--- config.mk ---
export PLATFORM = asap7
export DESIGN_NAME = hazard_scoreboard_flat
export DESIGN_NICKNAME = d
export VERILOG_FILES = /design/src/rtl/hazard_scoreboard_if.sv /design/src/rtl/hazard_scoreboard.sv /design/src/flat_wrapper.sv
export SDC_FILE = /design/constraint.sdc
export NUM_CORES = 1
export LEC_CHECK = 0
export BUFFER_PORTS_ARGS = -buffer_cell BUFx4_ASAP7_75t_R
export CORE_MARGIN = 1
export CORE_UTILIZATION = 45
export CORNER = BC
export DETAILED_ROUTE_END_ITERATION = 8
export PLACE_DENSITY = 0.66
export SETUP_SLACK_MARGIN = 5.0
export SKIP_CTS_REPAIR_TIMING = 1
export SLEW_MARGIN = 20
export SYNTH_ARGS = -nofsm -noshare
export SYNTH_HDL_FRONTEND = slang
export SYNTH_SLANG_ARGS = --single-unit
--- constraint.sdc ---
# times in ps, capacitances in fF
create_clock -name clk -period 585 [get_ports clk]
set_input_delay 117 -clock clk [delete_from_list [all_inputs] [get_ports clk]]
set_output_delay 117 -clock clk [all_outputs]
set_load 3 [all_outputs]
--- src/rtl/hazard_scoreboard_if.sv ---
// Decode-side request and hazard-control response bundle between the pipeline
// and hazard_scoreboard.
interface hazard_scoreboard_if #(
  parameter int AW     = 4,
  parameter int NUM_RD = 4,
  parameter int NUM_WR = 2,
  parameter int MCW    = 4,
  parameter int FSW    = $clog2(2*NUM_WR+1)
);
  logic                     dec_valid;
  logic [NUM_RD*AW-1:0]     dec_ra;
  logic [NUM_RD-1:0]        dec_ra_used;
  logic [NUM_WR*AW-1:0]     dec_wa;
  logic [NUM_WR-1:0]        dec_we;
  logic                     dec_load;
  logic [MCW-1:0]           dec_mc;
  logic                     branch_taken_e;
  logic                     stall_f;
  logic                     stall_d;
  logic                     flush_d;
  logic                     flush_e;
  logic                     hold_e;
  logic                     e_first;
  logic [NUM_RD*FSW-1:0]    fwd_sel;

  modport master (
    output dec_valid, dec_ra, dec_ra_used, dec_wa, dec_we, dec_load, dec_mc,
           branch_taken_e,
    input  stall_f, stall_d, flush_d, flush_e, hold_e, e_first, fwd_sel
  );

  modport slave (
    input  dec_valid, dec_ra, dec_ra_used, dec_wa, dec_we, dec_load, dec_mc,
           branch_taken_e,
    output stall_f, stall_d, flush_d, flush_e, hold_e, e_first, fwd_sel
  );
endinterface

--- src/rtl/hazard_scoreboard.sv ---
// Hazard/forwarding controller for the F/D/E/M/W pipeline: tracks E/M/W
// instruction records, drives forward selects, load-use stalls, flushes and
// multi-cycle execute holds.
module hazard_fwd_lane #(
  parameter int AW        = 4,
  parameter int NUM_WR    = 2,
  parameter int NOFWD_REG = 15,
  parameter int FSW       = 3
) (
  input  logic                         en,
  input  logic [AW-1:0]                ra,
  input  logic                         m_valid,
  input  logic [NUM_WR-1:0][AW-1:0]    m_wa,
  input  logic [NUM_WR-1:0]            m_we,
  input  logic                         m_load,
  input  logic                         w_valid,
  input  logic [NUM_WR-1:0][AW-1:0]    w_wa,
  input  logic [NUM_WR-1:0]            w_we,
  output logic [FSW-1:0]               sel
);
  // Scan high-to-low so lower ports win, and W before M so M wins.
  always_comb begin
    sel = '0;
    if (en && ra != AW'(NOFWD_REG)) begin
      for (int p = NUM_WR-1; p >= 0; p--)
        if (w_valid && w_we[p] && w_wa[p] == ra) sel = FSW'(1 + NUM_WR + p);
      // A load's port-0 data does not exist until W.
      for (int p = NUM_WR-1; p >= 0; p--)
        if (m_valid && m_we[p] && m_wa[p] == ra && !(m_load && p == 0))
          sel = FSW'(1 + p);
    end
  end
endmodule

module hazard_scoreboard #(
  parameter int AW        = 4,
  parameter int NUM_RD    = 4,
  parameter int NUM_WR    = 2,
  parameter int MCW       = 4,
  parameter int NOFWD_REG = 15,
  parameter int FSW       = $clog2(2*NUM_WR+1)
) (
  input  logic            clk,
  input  logic            reset,
  hazard_scoreboard_if.slave hz
);
  typedef struct packed {
    logic                         valid;
    logic [NUM_RD-1:0][AW-1:0]    ra;
    logic [NUM_RD-1:0]            ra_used;
    logic [NUM_WR-1:0][AW-1:0]    wa;
    logic [NUM_WR-1:0]            we;
    logic                         load;
  } rec_t;

  rec_t                       r_e, r_m, r_w, d_rec;
  logic [MCW-1:0]             mc_cnt;
  logic                       e_first_q;
  logic [NUM_RD-1:0][AW-1:0]  dec_ra_w;
  logic [NUM_RD-1:0][FSW-1:0] fwd_w;
  logic                       hold, lu, lu_hit, br, fl_e, e_load;

  assign dec_ra_w = hz.dec_ra;

  always_comb begin
    d_rec         = '0;
    d_rec.valid   = 1'b1;
    d_rec.ra      = hz.dec_ra;
    d_rec.ra_used = hz.dec_ra_used;
    d_rec.wa      = hz.dec_wa;
    d_rec.we      = hz.dec_we;
    d_rec.load    = hz.dec_load;
  end

  always_comb begin
    lu_hit = 1'b0;
    for (int i = 0; i < NUM_RD; i++)
      if (hz.dec_ra_used[i] && dec_ra_w[i] == r_e.wa[0] &&
          dec_ra_w[i] != AW'(NOFWD_REG))
        lu_hit = 1'b1;
  end

  assign hold   = |mc_cnt;
  assign lu     = r_e.valid & r_e.load & r_e.we[0] & hz.dec_valid & lu_hit;
  // A taken branch only counts once E is free to retire; it then wins over lu.
  assign br     = hz.branch_taken_e & ~hold;
  assign fl_e   = ~hold & (br | lu);
  assign e_load = ~hold & ~fl_e & hz.dec_valid;

  assign hz.stall_f = hold | (lu & ~br);
  assign hz.stall_d = hold | (lu & ~br);
  assign hz.flush_d = br;
  assign hz.flush_e = fl_e;
  assign hz.hold_e  = hold;
  assign hz.e_first = e_first_q;
  assign hz.fwd_sel = fwd_w;

  always_ff @(posedge clk) begin
    if (reset) begin
      r_e       <= '0;
      r_m       <= '0;
      r_w       <= '0;
      mc_cnt    <= '0;
      e_first_q <= 1'b0;
    end else begin
      r_w <= r_m;
      r_m <= hold ? '0 : r_e;
      if (!hold) r_e <= e_load ? d_rec : '0;
      mc_cnt    <= hold ? mc_cnt - 1'b1 : (e_load ? hz.dec_mc : '0);
      e_first_q <= e_load;
    end
  end

  for (genvar g = 0; g < NUM_RD; g++) begin : g_lane
    hazard_fwd_lane #(
      .AW(AW), .NUM_WR(NUM_WR), .NOFWD_REG(NOFWD_REG), .FSW(FSW)
    ) u_lane (
      .en      (r_e.valid & r_e.ra_used[g]),
      .ra      (r_e.ra[g]),
      .m_valid (r_m.valid),
      .m_wa    (r_m.wa),
      .m_we    (r_m.we),
      .m_load  (r_m.load),
      .w_valid (r_w.valid),
      .w_wa    (r_w.wa),
      .w_we    (r_w.we),
      .sel     (fwd_w[g])
    );
  end
endmodule
--- src/flat_wrapper.sv ---
// flat-port wrapper written by rule: the top's interface ports become plain ports
module hazard_scoreboard_flat 
#(
  parameter int AW        = 4,
  parameter int NUM_RD    = 4,
  parameter int NUM_WR    = 2,
  parameter int MCW       = 4,
  parameter int NOFWD_REG = 15,
  parameter int FSW       = $clog2(2*NUM_WR+1)
)
  (clk, reset, hz_dec_valid, hz_dec_ra, hz_dec_ra_used, hz_dec_wa, hz_dec_we, hz_dec_load, hz_dec_mc, hz_branch_taken_e, hz_stall_f, hz_stall_d, hz_flush_d, hz_flush_e, hz_hold_e, hz_e_first, hz_fwd_sel);
  hazard_scoreboard_if #(.AW(AW), .NUM_RD(NUM_RD), .NUM_WR(NUM_WR), .MCW(MCW), .FSW(FSW)) hz_i ();
  input  logic clk;
  input  logic reset;
  input wire logic [$bits(hz_i.dec_valid)-1:0] hz_dec_valid;
  input wire logic [$bits(hz_i.dec_ra)-1:0] hz_dec_ra;
  input wire logic [$bits(hz_i.dec_ra_used)-1:0] hz_dec_ra_used;
  input wire logic [$bits(hz_i.dec_wa)-1:0] hz_dec_wa;
  input wire logic [$bits(hz_i.dec_we)-1:0] hz_dec_we;
  input wire logic [$bits(hz_i.dec_load)-1:0] hz_dec_load;
  input wire logic [$bits(hz_i.dec_mc)-1:0] hz_dec_mc;
  input wire logic [$bits(hz_i.branch_taken_e)-1:0] hz_branch_taken_e;
  output wire logic [$bits(hz_i.stall_f)-1:0] hz_stall_f;
  output wire logic [$bits(hz_i.stall_d)-1:0] hz_stall_d;
  output wire logic [$bits(hz_i.flush_d)-1:0] hz_flush_d;
  output wire logic [$bits(hz_i.flush_e)-1:0] hz_flush_e;
  output wire logic [$bits(hz_i.hold_e)-1:0] hz_hold_e;
  output wire logic [$bits(hz_i.e_first)-1:0] hz_e_first;
  output wire logic [$bits(hz_i.fwd_sel)-1:0] hz_fwd_sel;
  assign hz_i.dec_valid = hz_dec_valid;
  assign hz_i.dec_ra = hz_dec_ra;
  assign hz_i.dec_ra_used = hz_dec_ra_used;
  assign hz_i.dec_wa = hz_dec_wa;
  assign hz_i.dec_we = hz_dec_we;
  assign hz_i.dec_load = hz_dec_load;
  assign hz_i.dec_mc = hz_dec_mc;
  assign hz_i.branch_taken_e = hz_branch_taken_e;
  assign hz_stall_f = hz_i.stall_f;
  assign hz_stall_d = hz_i.stall_d;
  assign hz_flush_d = hz_i.flush_d;
  assign hz_flush_e = hz_i.flush_e;
  assign hz_hold_e = hz_i.hold_e;
  assign hz_e_first = hz_i.e_first;
  assign hz_fwd_sel = hz_i.fwd_sel;
  hazard_scoreboard #(.AW(AW), .NUM_RD(NUM_RD), .NUM_WR(NUM_WR), .MCW(MCW), .NOFWD_REG(NOFWD_REG), .FSW(FSW)) u_core (.clk(clk), .reset(reset), .hz(hz_i));
endmodule
Yosys cells after proc, flatten, opt, wreduce, memory -nomap -nowiden

Index checks and enable logic that the tools add are counted.

Flip-flop bits (word level): 60
Bits of input ports: 39
Output and inout bits: 18
Word-level logic and storage cells: 134

$add $sub $neg: 1
Eq/ne operators: 28
Multiplexer cells: 27
Bitwise gates (word level): 18
Reduce and logical (&&, ||, !) cells: 39

Operators with widths:

| cell                                                                | number |
|---|---|
| 4-bit == test                                                       | 20 |
| 3-bit two-way mux                                                   | 20 |
| 1-bit logical AND                                                   | 36 |
| 32-bit two-way mux                                                  | 1 |
| 4-bit inequality test (second input constant)                       | 8 |
| 1-bit bitwise AND                                                   | 13 |
| 4-bit two-way mux                                                   | 2 |
| 5-bit OR reduction                                                  | 1 |
| 1-bit two-way mux                                                   | 4 |
| 4-bit OR reduction                                                  | 1 |
| 4-bit by 1-bit subtractor with 4-bit output (second input constant) | 1 |
| 1-bit inverter                                                      | 3 |
| 1-bit bitwise OR                                                    | 2 |
| 1-bit zero test                                                     | 1 |

Logic depth before layout (Yosys ltp)

Gate-level depths: netlist of run 1.

Depth after elaboration: 15
Depth in mapped cells: 8
Gate-level depth less buffers: 5

Hierarchy

A second synthesis of run 1 with hierarchy kept.

Cell total of the unflattened synthesis: 447
Area, all modules: 56.614 sq um

Modules (own cells, without submodules):

| module            | times used | cells an instance | area an instance (sq um) | seq. area each (sq um) |
|---|---|---|---|---|
| hazard_scoreboard | 1          | 283               | 37.835                   | 17.496 |
| hazard_fwd_lane   | 4          | 41                | 4.695                    | 0.000 |

Worst setup path after synthesis of run 1

No wires, ideal clock.

Path type: input-to-output
Start point: input hz_dec_ra[10]
End point: output hz_stall_f
Arrival: 258.0 ps
Required time: 468.0 ps
Path slack: 210.0 ps
Stages: 7
Path buffers: 2
Path through: XOR2x2 > AND5x1 > AO22x2 > OAI21x1 > BUFx2 > OAI21x1 > BUFx2

Word-level cells in the longest chain between the ends: 8
Elaborated cells between the ends (all ways): 9
Classes of those cells: eq/ne (2); mux (2); bitwise (3); reduce/logical (2)

RTL lines:

| item                                | line                    | RTL |
|---|---|---|
| start: declaration                  | flat_wrapper.sv:16      | `input wire logic [$bits(hz_i.dec_ra)-1:0] hz_dec_ra;` |
| 4-bit == test                       | hazard_scoreboard.sv:78 | `if (hz.dec_ra_used[i] && dec_ra_w[i] == r_e.wa[0] &&` |
| 1-bit logical AND                   | hazard_scoreboard.sv:78 |  |
| 1-bit logical AND (*)               | hazard_scoreboard.sv:78 |  |
| 1-bit two-way mux (*) (2 in series) | hazard_scoreboard.sv:78 |  |
| 1-bit bitwise AND (*)               | hazard_scoreboard.sv:84 | `assign lu = r_e.valid & r_e.load & r_e.we[0] & hz.dec_valid & lu_hit;` |
| 1-bit bitwise AND (*)               | -                       |  |
| 1-bit bitwise OR (*)                | -                       |  |
| end: declaration                    | flat_wrapper.sv:23      | `output wire logic [$bits(hz_i.stall_f)-1:0] hz_stall_f;` |

Mark *: on every way between the ends. The rest lies on a longest branch, timed or not.

Worst setup path in the final report of run 1

Start point: input hz_dec_ra[10]
End point: output hz_stall_f

Word-level cells in the longest chain between the ends: 8
Elaborated cells between the ends (all ways): 9
Classes of those cells: eq/ne (2); mux (2); bitwise (3); reduce/logical (2)

RTL lines:

| item                                | line                    | RTL |
|---|---|---|
| 4-bit == test                       | hazard_scoreboard.sv:78 |  |
| 1-bit logical AND                   | hazard_scoreboard.sv:78 |  |
| 1-bit logical AND (*)               | hazard_scoreboard.sv:78 |  |
| 1-bit two-way mux (*) (2 in series) | hazard_scoreboard.sv:78 |  |
| 1-bit bitwise AND (*)               | hazard_scoreboard.sv:84 |  |
| 1-bit bitwise AND (*)               | hazard_scoreboard.sv:90 | `assign hz.stall_f = hold \| (lu & ~br);` |
| 1-bit bitwise OR (*)                | hazard_scoreboard.sv:90 |  |

Marked as above.

==> results.cfg, run 1 <==
[power_and_ir_drop]
seq_power_share = 0.414
ir_drop_uv = 2302
power.switching_mw = 0.1493
powerDensity_nw_per_um2 = 8520
combPwrFrac = 0.309
power.leakage_nw = 38.05
internal_power_mw = 0.3453
swShare = 0.3018
p_clk_frac = 0.277

[critical_path]
crit_slowest_cell = AND5x1
required_ps = 468
criticalPathCategory = in2out
cp_num_buf_inv = 2
reg2reg_to = u_core.r_e[25]
r2r_start = u_core.mc_cnt[1]
crit_chain = BUFx4 > XOR2x2 > AND5x1 > AO22x2 > OAI21x1 > OAI21x1 > BUFx4
reg2reg_slack_ps = 346
cp_slowest_stage_delay_ps = 30
reg2reg_depth = 4
worst_setup_path_start_kind = input pin
cp_max_fo = 3
cp-end-kind = primary output
cp.arrival_ps = 253
critical_path.top_delay_family = compound AO/OA/AOI/OAI gates

[final_layout]
diodes = 0
layout_commonest_cell = DFFHQNx1
syn_to_final_growth_pct = 14.62
nets = 450
final_cell_count_no_fill = 491
drive_gt1_frac = 0.3928
final_cell_mix = DFFHQNx1 (60), BUFx4 (56), INVx1 (45)

[yosys]
synth_warnings = 1
netlist.area_leader.share = 0.3454
synthTopCellsByArea = DFFHQNx1 (35%), XOR2x2 (14%), XNOR2x2 (7.9%)
yosysTopAreaCell = DFFHQNx1
synth_cells = 376
yosysUniqueCellTypes = 30
ys_async_sr_fraction = 0
synth_nets = 415
synth_seq_area_share = 0.3454
synth-main-ff-cell = DFFHQNx1
synth_seq_cells = 60
avgSynthCellArea_um2 = 0.1347
netlist_area_um2 = 50.65

[cts]
htreeDepth = 3
insertion_delay_ps = 45
cts_made_buffers = 9
clk_pin_slew_ps = 22
cts_buffer_depth = 2
cts-root-buf = BUFx2
tritoncts = built
clock_sinks = 60

[timing]
fin_crit_sh = 0.6330
fin_skew_ps = 3.603
period_needed_ps = 370.3
setup_viol = 0
worst_pin_slew_ps = 158.1
maxSlewViolCount = 0
finalHoldViolations = 0
rsz0062_at_grt = false
fmax_mhz = 2701
slew_headroom = 0.5058
tns_ps = 0

[floorplanning]
core_area_um2 = 108.0
die_x_um = 12.61
die_area_um2 = 159.0
die_y_um = 12.61
ios = 57
initial_core_util = 0.4688
fp-row-count = 38

[route]
routed_wl_um = 955
drc_errors = 0
antenna_left = 0
wl_per_cell_um = 1.945
firstDrtPassIters = 2
first_iter_violations = 44
num_vias = 3379
vias_per_cell = 6.882

[place]
hpwl_um = 742.9
place.gp.congestion = 0.5615
numPortBuffers = 56
post-place-cells = 476

[hold_path]
min_to = u_core.r_w[2]
hold_depth = 1
min_from = u_core.r_m[2]
min_path_type = reg2reg

[global_route]
overflow = 0
grt_pass1_vias = 3169
grt_max_degree = 38
grt_first_pass_wirelength_mm = 1.539
grt_usage = 0.07453

[flow_run]
maxCapViolCount = 0

[outcome]
status = complete, no violations
==> stage by stage <==
step	setup slack, ps	util	hold slack [ps]	power [mW]	cell area, µm²
finish	214.7	0.5374	34.25	0.4946	58.06
detailed placement	213.2	0.5193	36.47	0.3648	56.10
global route	210.5	0.5374	36.85	0.5083	58.06
floorplan	210.0	-	34.78	0.3372	50.65
CTS	213.2	0.5374	34.63	0.4960	58.06
global placement	214.1	0.5193	35.91	0.3638	56.10
==> cell usage after synthesis (all sizes together), types with 2 or more instances <==
library cell	n
AO22	2
OAI21	5
OR5	2
AND5	10
AO21	9
BUF	33
AO221	2
INV	46
AOI21	5
XNOR2	25
OR3	5
OR2	5
NOR2	22
OR4	9
AND2	7
XOR2	44
DFFHQN	60
AOI211	3
AND3	15
NAND2	15
OA21	6
AO32	34
AND4	9
==> worst max-delay path by stage <==
stage | startpoint | to | slack [ps] | depth (start not counted)
2_1_floorplan | hz_dec_ra[10] | hz_stall_f | 210 | 7
3_3_place_gp | hz_dec_ra[14] | hz_stall_f | 214 | 7
3_5_place_dp | hz_dec_ra[10] | hz_stall_f | 213 | 7
4_1_cts | hz_dec_ra[14] | hz_stall_f | 213 | 7
5_1_grt | hz_dec_ra[10] | hz_stall_f | 210 | 7
6_report | hz_dec_ra[10] | hz_stall_f | 215 | 7
==> logic make-up (layout without fill, tap and decap cells) <==
logic type | after synthesis | after routing | synth area share
simple gates | 99 | 99 | 0.1842
buf+inv | 79 | 118 | 0.09067
compound gates | 69 | 69 | 0.1612
xor+xnor | 69 | 69 | 0.2185
flops | 60 | 60 | 0.3454
==> cell type report <==
type | count | area, µm²
fill | 577 | 49.98
multi-input combinational | 237 | 28.56
sequential | 60 | 17.50
timing repair buffer | 57 | 5.803
tap | 76 | 2.216
inverter | 46 | 2.027
clock buffer | 14 | 1.881
clock inverter | 1 | 0.07290
==> flip-flops by register name, summed over array words and instances (netlist names) <==
register and flops:
u_core.r_e 32, u_core.r_m 12, u_core.r_w 11, u_core.mc_cnt 4
u_core.hz.e_first 1
==> power groups by stage <==
stage / Sequential [mW] / Combinational [mW] / Clock [mW]
global route: 0.207 / 0.159 / 0.143
floorplan: 0.199 / 0.138 / 0
detailed placement: 0.212 / 0.153 / 0
global placement: 0.211 / 0.152 / 0
CTS: 0.205 / 0.153 / 0.138
finish: 0.205 / 0.153 / 0.137
==> per-layer routing <==
layer  part of all wire  wire length, µm  GRT usage
M2                 0.41              391     0.1719
M4                0.090               86    0.02712
M6                    0                0          0
M3                 0.46              443     0.1411
M7                    0                0          0
M5                0.036               34    0.02519
(Power assumes the default switching activity.)
==> run 2, diff against run 1 <==
Settings changed: PLACE_DENSITY 0.66 to 0.68.
Clock period 585 ps to 315 ps, I/O delays scaled along.
==> results.cfg, run 2 (synthesized netlist as in run 1, its figures left out) <==
[route]
drc_errors = 0
first_iter_violations = 108
wl_m2_um = 404
vias_per_cell = 6.941
wl_m3_um = 466
wl_per_cell_um = 1.982
routed_wl_um = 977
m4_length_um = 71
num_vias = 3422
firstDrtPassIters = 3
antenna_left = 0

[cts]
clock_sinks = 60
cts_buffer_depth = 2
clk_pin_slew_ps = 23
insertion_delay_ps = 45
cts-root-buf = BUFx2
htreeDepth = 3
tritoncts = built
cts_made_buffers = 9

[final_layout]
layout_commonest_cell = DFFHQNx1
largest_register_ffs = 32
fillers = 590
fin_area_um2 = 58.20
nets = 451
reg_top3 = u_core.r_e (32), u_core.r_m (12), u_core.r_w (11)
final_util = 0.5387
drive_gt1_frac = 0.3957
final_cell_mix = DFFHQNx1 (60), BUFx4 (56), INVx1 (45)
diodes = 0
regMostFlops = u_core.r_e
syn_to_final_growth_pct = 14.91

[floorplanning]
die_y_um = 12.61
fp-row-count = 38
die_area_um2 = 159.0
initial_core_util = 0.4688
ios = 57
core_area_um2 = 108.0
die_x_um = 12.61

[critical_path]
reg2reg_slack_ps = 87
reg2reg_depth = 6
worst_setup_path_start_kind = register
r2r_start = u_core.r_e[5]
cp_max_fo = 6
cp-end-kind = primary output
cp.arrival_ps = 233
required_ps = 252
criticalPathCategory = reg2out
reg2reg_to = u_core.r_e[31]

[timing]
setup_viol = 0
fin_skew_ps = 3.242
fin_crit_sh = 0.9391
fmax_mhz = 3381
tns_ps = 0
rsz0062_at_grt = false
worst_pin_slew_ps = 66.60
finalHoldViolations = 0
period_needed_ps = 295.8
slew_headroom = 0.7919
maxSlewViolCount = 0

[power_and_ir_drop]
seq_power_share = 0.411
swShare = 0.2993
p_clk_frac = 0.280
combPwrFrac = 0.308
powerDensity_nw_per_um2 = 15900
ir_drop_uv = 4397
internal_power_mw = 0.6485
power.leakage_nw = 38.20
power.switching_mw = 0.2770

[hold_path]
min_path_type = reg2reg
min_to = u_core.r_w[2]
min_from = u_core.r_m[2]
hold_depth = 1

[outcome]
status = complete, no violations

[flow_run]
maxCapViolCount = 0

[global_route]
overflow = 0
grt_first_pass_wirelength_mm = 1.568
grt_usage = 0.07675
grt_pass1_vias = 3224
grt_max_degree = 38

[place]
hpwl_um = 752
numPortBuffers = 56
place.gp.congestion = 0.5598
dpl_cell_area_um2 = 56.19
## run 2: per-layer routing
metal,share of wire,global-route usage
M2,0.41,0.1807
M4,0.073,0.02589
M7,0,0
M6,0,0
M3,0.48,0.1441
M5,0.036,0.02545
## run 2: worst max path at each step
stage,from,endpoint,slack (ps),cells after the start
2_1_floorplan,hz_dec_ra[10],hz_stall_f,48,7
5_1_grt,u_core.r_e[6],hz_stall_f,10,6
4_1_cts,u_core.r_e[5],hz_stall_f,18,6
6_report,u_core.r_e[5],hz_stall_f,19,6
3_3_place_gp,hz_dec_ra[14],hz_stall_d,52,7
3_5_place_dp,hz_dec_ra[10],hz_stall_f,51,7
## run 2: power by group through the flow
| stage | combinational, mW | clock, mW | sequential, mW |
|---|---|---|---|
| 3_5_place_dp | 0.285 | 0 | 0.393 |
| 4_1_cts | 0.286 | 0.261 | 0.381 |
| 5_1_grt | 0.297 | 0.271 | 0.383 |
| 3_3_place_gp | 0.283 | 0 | 0.392 |
| 2_1_floorplan | 0.257 | 0 | 0.369 |
| 6_report | 0.285 | 0.260 | 0.381 |
## run 2: layout make-up
cell class	instances	area, µm²	share of cell area
Timing Repair Buffer	58	5.890	0.1012
Sequential cell	60	17.50	0.3006
Multi-Input combinational cell	237	28.56	0.4907
Inverter	46	2.027	0.03482
Clock inverter	1	0.07290	0.001253
Tap cell	76	2.216	0.03808
Clock buffer	15	1.939	0.03332
## run 2: metrics by stage
stage          setup slack [ps]  power (mW)  std cells  hold slack, ps
2_1_floorplan             47.96      0.6262        376           34.78
3_3_place_gp              52.17      0.6756        477           36.01
3_5_place_dp              50.83      0.6785        477           36.27
4_1_cts                   18.20      0.9281        493           34.32
5_1_grt                   9.539      0.9513        493           31.24
6_report                  19.20      0.9256        493           34.41
## run 2: critical path, stage by stage, from the launching register on
cell	delay, ps
DFFHQNx1	57
XOR2x2	31
AND5x1	30
AO22x2	19
OAI21x1	13
OAI21x1	13
BUFx4	21
==> run 3, diff against run 2 <==
Settings changed: PLACE_DENSITY 0.68 to 0.73.
Clock period 315 ps to 370 ps, I/O delays scaled along.
==> results.cfg, run 3 (synthesized netlist as in run 1, its figures left out) <==
[final_layout]
regArea_um2 = 17.50
nets = 451
final_util = 0.5443
reg_top3 = u_core.r_e (32), u_core.r_m (12), u_core.r_w (11)
regMostFlops = u_core.r_e
syn_to_final_growth_pct = 16.09
fin_area_um2 = 58.80
largest_register_ffs = 32
drive_gt1_frac = 0.3957
diodes = 0
final_cell_mix = DFFHQNx1 (60), BUFx4 (56), INVx1 (45)
fillers = 518
multiInputGateArea_um2 = 28.56
layout_commonest_cell = DFFHQNx1

[timing]
fin_crit_sh = 0.8293
fmax_mhz = 3259
period_needed_ps = 306.8
worst_pin_slew_ps = 66.43
fin_skew_ps = 3.301
maxSlewViolCount = 0
tns_ps = 0
finalHoldViolations = 0
rsz0062_at_grt = false
hold-worst-slack_ps = 37.34
setup_viol = 0
slew_headroom = 0.7924

[critical_path]
reg2reg_slack_ps = 145
critical_path.top_delay_family = flip-flops
cp.arrival_ps = 233
reg2reg_to = u_core.r_e[31]
criticalPathCategory = reg2out
cp_num_buf_inv = 2
crit_slowest_cell = DFFHQNx1
cp_max_fo = 8
cp_slowest_stage_delay_ps = 65
worst_setup_path_start_kind = register
startpoint = u_core.r_m[9]
reg2reg_depth = 6
crit_chain = XOR2x2 > OR5x1 > INVx1 > NOR2x1 > OA21x2 > BUFx4
r2r_start = u_core.r_e[6]
cp-end-kind = primary output
required_ps = 296

[floorplanning]
initial_core_util = 0.4688
ios = 57
die_y_um = 12.61
die_area_um2 = 159.0
fp-row-count = 38
die_x_um = 12.61
core_area_um2 = 108.0

[place]
dpl_cell_area_um2 = 56.19
hpwl_um = 752.2
numPortBuffers = 56
place.gp.congestion = 0.5763

[route]
vias_per_cell = 6.884
antenna_left = 0
firstDrtPassIters = 4
drc_errors = 0
routed_wl_um = 960
num_vias = 3394
wl_per_cell_um = 1.947
first_iter_violations = 83

[outcome]
status = complete, no violations

[cts]
cts_buffer_depth = 2
cts_made_buffers = 9
clock_sinks = 60
clk_pin_slew_ps = 25
tritoncts = built
cts-root-buf = BUFx2
htreeDepth = 3
insertion_delay_ps = 45

[power_and_ir_drop]
powerDensity_nw_per_um2 = 14370
power.leakage_nw = 38.87
ir_drop_uv = 4834

[flow_run]
maxCapViolCount = 0

[global_route]
overflow = 0
grt_max_degree = 38
grt_first_pass_wirelength_mm = 1.522
grt_pass1_vias = 3243
grt_usage = 0.07418

[hold_path]
min_to = u_core.r_w[2]
min_path_type = reg2reg
min_from = u_core.r_m[2]
hold_depth = 1
## run 3: changes by cell type in the layout (fill, tap and decap cells not counted)
cell and change:
BUFx12 -1, BUFx2 -1, BUFx24 +2, INVx3 -1, INVx5 +1
## run 3: worst max-delay path by stage
stage                    endpoint  depth (start not counted)  slack (ps)
finish              hz_fwd_sel[6]                          6          63
global route        hz_fwd_sel[6]                          6          55
CTS                    hz_stall_d                          6          62
detailed placement     hz_stall_d                          7          84
global placement       hz_stall_d                          7          85
floorplan              hz_stall_f                          7          81
## run 3: through the flow
stage               std cells  power (mW)  setup WS (ps)
global route              493      0.8669          54.85
CTS                       493      0.8470          61.63
detailed placement        477      0.5764          84.08
finish                    493      0.8448          63.16
floorplan                 376      0.5331          80.96
global placement          477      0.5741          85.37
## run 3: layer usage
| layer | share of wire | vias up | wire, µm | global-route usage |
|---|---|---|---|---|
| M4 | 0.096 | 47 | 92 | 0.02564 |
| M1 | - | 1368 | - | - |
| M3 | 0.47 | 182 | 455 | 0.1382 |
| M5 | 0.048 | 0 | 46 | 0.03461 |
| M7 | 0 | - | 0 | 0 |
| M2 | 0.38 | 1797 | 364 | 0.1666 |
| M6 | 0 | 0 | 0 | 0 |
## run 3: final cells by class
type                       instances  share of cell area
clock buffer                      15             0.04265
timing repair buffer              58              0.1002
sequential                        60              0.2975
tap                               76             0.03769
multi-input combinational        237              0.4857
clock inverter                     1            0.001736
inverter                          46             0.03447
## run 3: where the power goes
group	internal, mW	total (mW)	switching, mW
clock	0.181	0.278	0.0971
combinational	0.135	0.242	0.107
sequential	0.287	0.324	0.0374
